$ cat config.mk
export PLATFORM = asap7
export DESIGN_NAME = irq_pc_sequencer
export DESIGN_NICKNAME = d
export VERILOG_FILES = /design/src/rtl/irq_pc_sequencer.sv
export SDC_FILE = /design/constraint.sdc
export NUM_CORES = 1
export LEC_CHECK = 0
export BUFFER_PORTS_ARGS = -buffer_cell BUFx4_ASAP7_75t_R
export CORE_ASPECT_RATIO = 1.5
export CORE_MARGIN = 1.5
export CORE_UTILIZATION = 58
export CORNER = TC
export CTS_CLUSTER_DIAMETER = 15
export DETAILED_ROUTE_END_ITERATION = 6
export PLACE_DENSITY = 0.93
export SETUP_SLACK_MARGIN = 15.0
export SLEW_MARGIN = 20
export SYNTH_ARGS = -nofsm -noshare
export SYNTH_HDL_FRONTEND = slang
export SYNTH_SLANG_ARGS = --single-unit
$ cat constraint.sdc
# times in ps, capacitances in fF
create_clock -name i_clk -period 423 [get_ports i_clk]
set_clock_uncertainty 20 [all_clocks]
set_input_delay 63.45 -clock i_clk [delete_from_list [all_inputs] [get_ports i_clk]]
set_output_delay 63.45 -clock i_clk [all_outputs]
set_load 1 [all_outputs]
$ cat src/rtl/irq_pc_sequencer.sv
// irq_pc_sequencer: next-PC selection with interrupt entry, pipeline drain and mret return
module irq_pc_sequencer #(
    parameter int          N_IRQ        = 4,
    parameter logic [31:0] IRQ_BASE     = 32'h0000_0100,
    parameter int          DRAIN_CYCLES = 2,
    localparam int         CW           = (N_IRQ > 1) ? $clog2(N_IRQ) : 1
) (
    input  logic             i_clk,
    input  logic             in_rst,
    input  logic [31:0]      i_pc,
    input  logic             i_stall,
    input  logic             i_br_taken,
    input  logic [31:0]      i_br_target,
    input  logic             i_mret,
    input  logic             i_ie,
    input  logic [N_IRQ-1:0] i_irq,
    output logic [31:0]      o_nxt_pc,
    output logic             o_pc_enable,
    output logic             o_flush,
    output logic [N_IRQ-1:0] o_irq_ack,
    output logic [31:0]      o_epc,
    output logic [CW-1:0]    o_cause,
    output logic             o_in_isr
);
    typedef enum logic [1:0] {RUN, DRAIN, ENTER, ISR} state_t;
    state_t state, state_n;
    logic [31:0]      seq_pc, nxt_pc, epc_n;
    logic [CW-1:0]    cause_c, cause_n;
    logic [3:0]       cnt, cnt_n;
    logic [N_IRQ-1:0] ack_n;
    logic             pending, pc_en, flush, in_isr_n;
    assign seq_pc  = i_br_taken ? i_br_target : i_pc + 32'd4;
    assign pending = i_ie & |i_irq & ~o_in_isr;
    // lowest-numbered active request wins
    always_comb begin
        cause_c = '0;
        for (int i = N_IRQ - 1; i >= 0; i--)
            if (i_irq[i]) cause_c = CW'(i);
    end
    // next state, PC selection and register next values
    always_comb begin
        state_n  = state;
        nxt_pc   = seq_pc;
        pc_en    = 1'b0;
        flush    = 1'b0;
        epc_n    = o_epc;
        cause_n  = o_cause;
        cnt_n    = cnt;
        in_isr_n = o_in_isr;
        ack_n    = '0;
        case (state)
            RUN: begin
                if (pending) begin
                    if (!i_stall) begin
                        epc_n   = seq_pc;
                        cause_n = cause_c;
                        cnt_n   = 4'(DRAIN_CYCLES);
                        state_n = DRAIN;
                    end
                end else begin
                    pc_en = ~i_stall;
                end
            end
            DRAIN: begin
                flush = 1'b1;
                if (!i_stall) begin
                    cnt_n = cnt - 4'd1;
                    if (cnt == 4'd1) state_n = ENTER;
                end
            end
            ENTER: begin
                nxt_pc         = IRQ_BASE + (32'(o_cause) << 4);
                pc_en          = 1'b1;
                flush          = 1'b1;
                ack_n[o_cause] = 1'b1;
                in_isr_n       = 1'b1;
                state_n        = ISR;
            end
            ISR: begin
                if (i_mret) begin
                    nxt_pc = o_epc;
                    if (!i_stall) begin
                        pc_en    = 1'b1;
                        flush    = 1'b1;
                        in_isr_n = 1'b0;
                        state_n  = RUN;
                    end
                end else begin
                    pc_en = ~i_stall;
                end
            end
            default: state_n = RUN;
        endcase
    end
    // outputs forced quiet while reset is held
    assign o_nxt_pc    = in_rst ? nxt_pc : '0;
    assign o_pc_enable = in_rst & pc_en;
    assign o_flush     = in_rst & flush;
    // sequencer state and interrupt context registers
    always_ff @(posedge i_clk or negedge in_rst) begin
        if (!in_rst) begin
            state     <= RUN;
            o_epc     <= '0;
            o_cause   <= '0;
            o_in_isr  <= 1'b0;
            o_irq_ack <= '0;
            cnt       <= '0;
        end else begin
            state     <= state_n;
            o_epc     <= epc_n;
            o_cause   <= cause_n;
            o_in_isr  <= in_isr_n;
            o_irq_ack <= ack_n;
            cnt       <= cnt_n;
        end
    end
endmodule

==> results.cfg, run 1 <==
[setup_path]
critPathMaxStageDelay_ps = 81
crit_fanout = 5
r2r_slack_ps = 90
crit_start = state[0]
crit_required_ps = 340
path_cells = BUFx3 -> OR3x1 -> OR3x1 -> OA211x2 -> NOR2x1 -> BUFx4
critical_path.startpoint_type = flip-flop
setup.worst_path.class = reg -> out
critPathSlowestCell = DFFASRHQNx1
crit_path_end_kind = output port
worstPathArrival_ps = 319
timing.rr.start = state[1]
critical_path.most_common_cell = OR3x1

[logic_synthesis]
yosys_warnings = 1
ys_ff_latch = 45
synth-main-ff-cell = DFFASRHQNx1
yosysSeqAreaShare_pct = 27.7
synthArstFlopShare_pct = 100
avgSynthCellArea_sq_um = 0.125
synth_cell_types = 38
syn_area_sq_um = 61.6
syn_inst = 492

[layout]
num-fill-cells = 496
area_growth_pct = 32.7
antenna_cells = 0
fin_area_sq_um = 81.7
drive_gt1_share_pct = 48.9
nets = 756

[clocking]
cts-root-buf = BUFx4
path_clk_slew_ps = 27
cts_buffers = 5
cts_buffer_depth = 2
cts_sinks = 45
cts_tree = done
insertion_delay_ps = 58
h-tree-depth = 2

[floorplan]
core_sq_um = 104
placementRows = 46
die-height_microns = 15.6
ioPinCount = 147
start_util_pct = 59.2
fp.dieArea_sq_um = 178
die_w_microns = 11.4

[timing]
worst_pin_slew_ps = 78.7
period_minus_slack_ps = 402
slew-limit-headroom_pct = 75.4
tns_ps = 0
hold-worst-slack_ps = 16.0
maxSlewViolCount = 0
rsz0062_at_grt = no
post-route-period-util_pct = 95.1
setup_viol = 0
hold_violations = 0
max_freq_mhz = 2490

[drt]
first_iter_violations = 128
via_per_inst = 7.36
vias = 5702
wl_per_cell_microns = 2.29
antenna_left = 0
route.detailed.drc = 0
finalWirelength_microns = 1780
firstDrtPassIters = 4

[hold_path]
hp-start = i_pc[1]
hold_class = in -> reg

[grt]
gr-usage-m2_pct = 22.9
grtUsagem4_pct = 2.74
grt_use_total_pct = 11.8
grt_pass1_wl_microns = 2760
grt-ovfl-total = 0
grt_start_max_net_pins = 30
m3_usage_pct = 26.8
busiest_layer = M3
grt_pass1_vias = 5392

[pwr]
powerDensity_mw_per_mm2 = 9610
p_leak_nw = 64.6
ir_drop_v = 0.00284

[placed_design]
io_buffers = 146
placed_area_sq_um = 79.8
globalplace.congestion = 0.567
dpl.hpwl_microns = 1450

[flow_run]
cap_violations = 0

[run_status]
status = finished clean
[metrics by stage]
| step | utilization, % | total power, mW | cells | worst slack, ps |
|---|---|---|---|---|
| floorplan | - | 0.518 | 536 | 80.0 |
| global placement | 76.8 | 0.686 | 757 | 32.2 |
| detailed placement | 76.8 | 0.695 | 757 | 29.0 |
| CTS | 78.1 | 0.775 | 770 | 15.6 |
| global route | 78.6 | 0.808 | 775 | 15.1 |
| finish | 78.6 | 0.785 | 775 | 20.7 |
[Yosys cell counts, types with 2 or more instances]
| cell | instances | area (sq um) |
|---|---|---|
| AO22x1 | 7 | 0.919 |
| AND5x2 | 5 | 1.46 |
| AO32x1 | 15 | 1.75 |
| NOR2x1 | 9 | 0.787 |
| AOI21x1 | 17 | 1.98 |
| AOI22x1 | 2 | 0.292 |
| XOR2x1 | 3 | 0.525 |
| BUFx2 | 26 | 1.90 |
| NAND2x1 | 25 | 2.19 |
| DFFASRHQNx1 | 45 | 17.1 |
| AND4x1 | 11 | 1.12 |
| AND3x4 | 2 | 0.408 |
| OR2x2 | 8 | 0.700 |
| AND2x2 | 51 | 4.46 |
| OR4x1 | 4 | 0.408 |
| AO21x1 | 38 | 3.32 |
| OA31x2 | 12 | 2.62 |
| BUFx3 | 4 | 0.350 |
| OAI22x1 | 6 | 0.875 |
| AOI211x1 | 4 | 0.700 |
| OR3x1 | 12 | 1.05 |
| BUFx6f | 2 | 0.292 |
| NAND3x1 | 6 | 0.962 |
| AND3x1 | 32 | 2.80 |
| INVx1 | 63 | 2.76 |
| XNOR2x2 | 10 | 1.60 |
| OA21x2 | 37 | 3.78 |
| OA211x2 | 11 | 1.28 |
| XOR2x2 | 5 | 0.802 |
| AND4x2 | 6 | 0.700 |
| AND5x1 | 7 | 0.816 |
[worst max-delay path: cells and delay by family, from the launching register on]
| kind | cells | cell delay (ps) |
|---|---|---|
| AND/OR/NAND/NOR | 3 | 82 |
| flip-flops | 1 | 81 |
| buffers and inverters | 2 | 57 |
| AO/OA/AOI/OAI | 1 | 37 |
[cell families (layout without fill, tap and decap cells)]
logic type,after synthesis,in the layout,share of synthesized area [%]
flip-flops,45,45,27.7
AO/OA/AOI/OAI,153,153,29.5
XOR/XNOR,18,18,4.76
buffers and inverters,96,243,8.76
other,1,45,0.0711
AND/OR/NAND/NOR,179,179,29.2
[per-layer routing]
metal  up-vias  wire length [microns]
M4         108                    205
M1        2070                      -
M5           0                    105
M6           0                      0
M3         506                    955
M7           -                      0
M2        3018                    511
[flip-flops by register name, indices dropped and copies added, names as in the netlist]
name       cells
o_epc         32
cnt            4
o_irq_ack      4
o_in_isr       1
state          2
o_cause        2
[worst paths after layout]
kind,to,depth (start not counted)
min in group asynchronous,state[0],3
worst min register to register,o_epc[13],1
worst max register to register,o_epc[15],6
worst max-delay path,o_nxt_pc[13],6
max in group asynchronous,o_epc[4],3
worst min-delay path,o_epc[1],3
[power by group]
group	switching [mW]	internal (mW)	total, mW
Clock	0.0435	0.0315	0.0751
Combinational	0.202	0.269	0.471
Sequential	0.0407	0.198	0.239
Total	0.287	0.498	0.785
[cell usage in the layout (no fill, tap or decap), types with 2 or more instances in the layout]
master	n
AO22x1	7
AOI21x1	17
NAND3x1	6
AND4x1	11
AO21x2	2
AND5x2	5
OA31x2	12
AND5x1	7
OA21x2	37
AND2x2	51
OR3x1	12
OAI22x1	6
AO32x1	15
AO21x1	37
NAND2x1	24
OA211x2	11
BUFx2	2
DFFASRHQNx1	45
XNOR2x2	10
BUFx4	151
AOI211x1	4
TIEHIx1	45
AOI22x1	2
XOR2x1	3
AND3x1	32
NOR2x1	8
AND4x2	6
BUFx3	23
AND3x4	2
XOR2x2	5
OR4x1	4
INVx1	63
OR2x2	8
[final cells by class]
cell class                 count  area, sq um  area share [%]
timing repair buffer         172         17.2            21.1
clock buffer                   6        0.685           0.839
tap                           92         2.68            3.28
multi-input combinational    350         39.2            48.0
clock inverter                 2        0.160           0.196
inverter                      63         2.76            3.37
tie                           45         1.97            2.41
sequential                    45         17.1            20.9
[timing repair]
action,CTS,global route
setup buffers,3,5
hold endpoints to repair,6,0
pin swaps,0,1
setup endpoints to repair,24,3
gates resized for setup,3,0
hold buffers,2,0
No activity file was read; power rests on OpenSTA's default activity.
==> run 2, diff against run 1 <==
- ABC_AREA: unset -> 1
- CORE_UTILIZATION: 58 -> 59
- PLACE_DENSITY: 0.93 -> 0.92
==> results.cfg, run 2 <==
[run_status]
status = finished clean

[pwr]
powerDensity_mw_per_mm2 = 9480
p_leak_nw = 65.4
ir_drop_v = 0.00324

[logic_synthesis]
synth-main-ff-cell = DFFASRHQNx1
syn_area_sq_um = 69.7
syn_inst = 620
synth_comb_area_leader = simple AND/OR/NAND/NOR gates
synth_cell_types = 37
yosysSeqAreaShare_pct = 24.5
ys_ff_latch = 45
synth_compound_area_share_pct = 26.8
yosysTopAreaCellShare_pct = 24.5
netlist_top_cells_count = NAND2x1 (87), NOR2x1 (87), INVx1 (85), AO21x1 (70), AOI21x1 (65)
avgSynthCellArea_sq_um = 0.112
synthTopCellsByArea = DFFASRHQNx1 (24%), NAND2x1 (11%), NOR2x1 (11%)
synth_fa_ha_area_share_pct = 0
yosys_warnings = 1
synth-simple-area-share_pct = 36.1
yosys.area.top_type = DFFASRHQNx1
synth_xor_area_share_pct = 2.62
synthArstFlopShare_pct = 100

[layout]
drive_gt1_share_pct = 28.5
regMostFlops = o_epc
antenna_cells = 0
finish.utilization_pct = 77.2
nets = 876
multi_input_area_sq_um = 45.8
mostFrequentLayoutCells = BUFx4 (151), NAND2x1 (87), NOR2x1 (86)
num-fill-cells = 618
area_growth_pct = 27.2
largest_registers = o_epc: 32 flops, cnt: 4 flops, o_irq_ack: 4 flops
largest_reg_flops = 32
regArea_sq_um = 17.1
final_common_cell = BUFx4

[floorplan]
core_sq_um = 115
die-height_microns = 16.3
start_util_pct = 60.7
placementRows = 48
ioPinCount = 147
fp.dieArea_sq_um = 194
die_w_microns = 11.9

[drt]
finalWirelength_microns = 1870
first_iter_violations = 85
vias = 6105
antenna_left = 0
firstDrtPassIters = 4
route.detailed.drc = 0
via_per_inst = 6.79
wl_per_cell_microns = 2.08

[grt]
grt_pass1_vias = 5823
grt_pass1_wl_microns = 2880
m3_usage_pct = 27.2
grt_start_max_net_pins = 44
busiest_layer = M3
grt-ovfl-total = 0
grt_use_total_pct = 11.6
gr-usage-m2_pct = 21.5
grtUsagem4_pct = 2.81

[setup_path]
crit_required_ps = 340
rr_endpoint = o_epc[12]
r2r_slack_ps = 63
crit_start = state[0]
critical_path.startpoint_type = flip-flop
crit_fanout = 39
critPathSlowestCell = DFFASRHQNx1
setup.worst_path.class = reg -> out
critPathMaxStageDelay_ps = 77
path_buf_inv = 3
worstPathArrival_ps = 318
path_cells = NOR2x1 -> INVx4 -> OR3x1 -> AO221x1 -> INVx1 -> BUFx4
crit_family = flip-flops
timing.rr.start = state[1]
crit_path_end_kind = output port
reg2regPathDepth = 8

[hold_path]
hold_class = in -> async

[clocking]
path_clk_slew_ps = 28
cts_buffers = 5
insertion_delay_ps = 58
h-tree-depth = 2
cts_tree = done
cts_buffer_depth = 2
cts-root-buf = BUFx4
cts_sinks = 45

[placed_design]
dpl.hpwl_microns = 1570
io_buffers = 146
globalplace.congestion = 0.590
dp_slack_ps = 33.1

[timing]
layout_setup_ws_ps = 22.0
setup_viol = 0
hold-worst-slack_ps = 4.88
rsz0062_at_grt = yes
maxSlewViolCount = 0
worst_pin_slew_ps = 113
max_freq_mhz = 2490
hold_violations = 0
slew-limit-headroom_pct = 64.6
post-route-period-util_pct = 94.8
period_minus_slack_ps = 401
tns_ps = 0

[flow_run]
cap_violations = 0
==> run 2: area by class of cell <==
cell class | count | area share [%]
Multi-Input combinational cell | 457 | 51.7
Sequential cell | 45 | 19.2
Timing Repair Buffer | 161 | 18.4
Inverter | 87 | 4.41
Tap cell | 96 | 3.16
Tie cell | 45 | 2.22
Clock buffer | 6 | 0.658
Clock inverter | 2 | 0.197
==> run 2: kinds of logic (layout without fill, tap and decap cells) <==
family / Yosys count / after routing
DFF: 45 / 45
buffers and inverters: 118 / 256
AOI/OAI and AO/OA: 175 / 176
other: 1 / 45
xor gates and xnor gates: 11 / 11
and+or+nand+nor: 270 / 270
==> run 2: worst reg2reg max path, delay by kind of cell, from the launching register on <==
kind | cells | stage delay [ps]
DFF | 1 | 66
and+or+nand+nor | 4 | 121
AOI/OAI and AO/OA | 1 | 17
buffers and inverters | 3 | 118
==> run 2: layer usage <==
layer | part of all wire [%] | vias up | wire length (microns)
M4 | 11 | 90 | 211
M3 | 55 | 466 | 1030
M5 | 5.6 | 0 | 104
M7 | 0 | - | 0
M1 | - | 2311 | -
M6 | 0 | 0 | 0
M2 | 28 | 3238 | 525
==> run 2: worst max-delay path by stage <==
stage | end | slack [ps] | cells after the start
floorplan | o_nxt_pc[16] | 106 | 7
global placement | o_nxt_pc[24] | 40 | 11
detailed placement | o_nxt_pc[3] | 33 | 6
CTS | o_nxt_pc[4] | 21 | 6
global route | o_nxt_pc[2] | 13 | 5
finish | o_nxt_pc[3] | 22 | 6
==> run 2: report_power, final <==
| group | switching (mW) | total, mW | internal, mW |
|---|---|---|---|
| Combinational | 0.265 | 0.520 | 0.255 |
| Clock | 0.0430 | 0.0692 | 0.0261 |
| Sequential | 0.0440 | 0.251 | 0.207 |
==> run 2: repair_timing <==
| item | CTS | global route |
|---|---|---|
| hold buffers | 1 | 0 |
| cloned | 0 | 1 |
| pin swaps | 0 | 1 |
| hold endpoints to repair | 12 | 0 |
| resized for setup | 3 | 2 |
| endpoints found under the setup margin | 34 | 5 |
| setup buffers | 5 | 0 |
==> run 2: metrics by stage <==
stage / std cells / total power, mW / instance area, sq um
6_report: 899 / 0.840 / 88.6
4_1_cts: 898 / 0.836 / 88.5
3_3_place_gp: 884 / 0.748 / 87.2
5_1_grt: 899 / 0.870 / 88.6
2_1_floorplan: 664 / 0.586 / 71.6
3_5_place_dp: 884 / 0.759 / 87.2
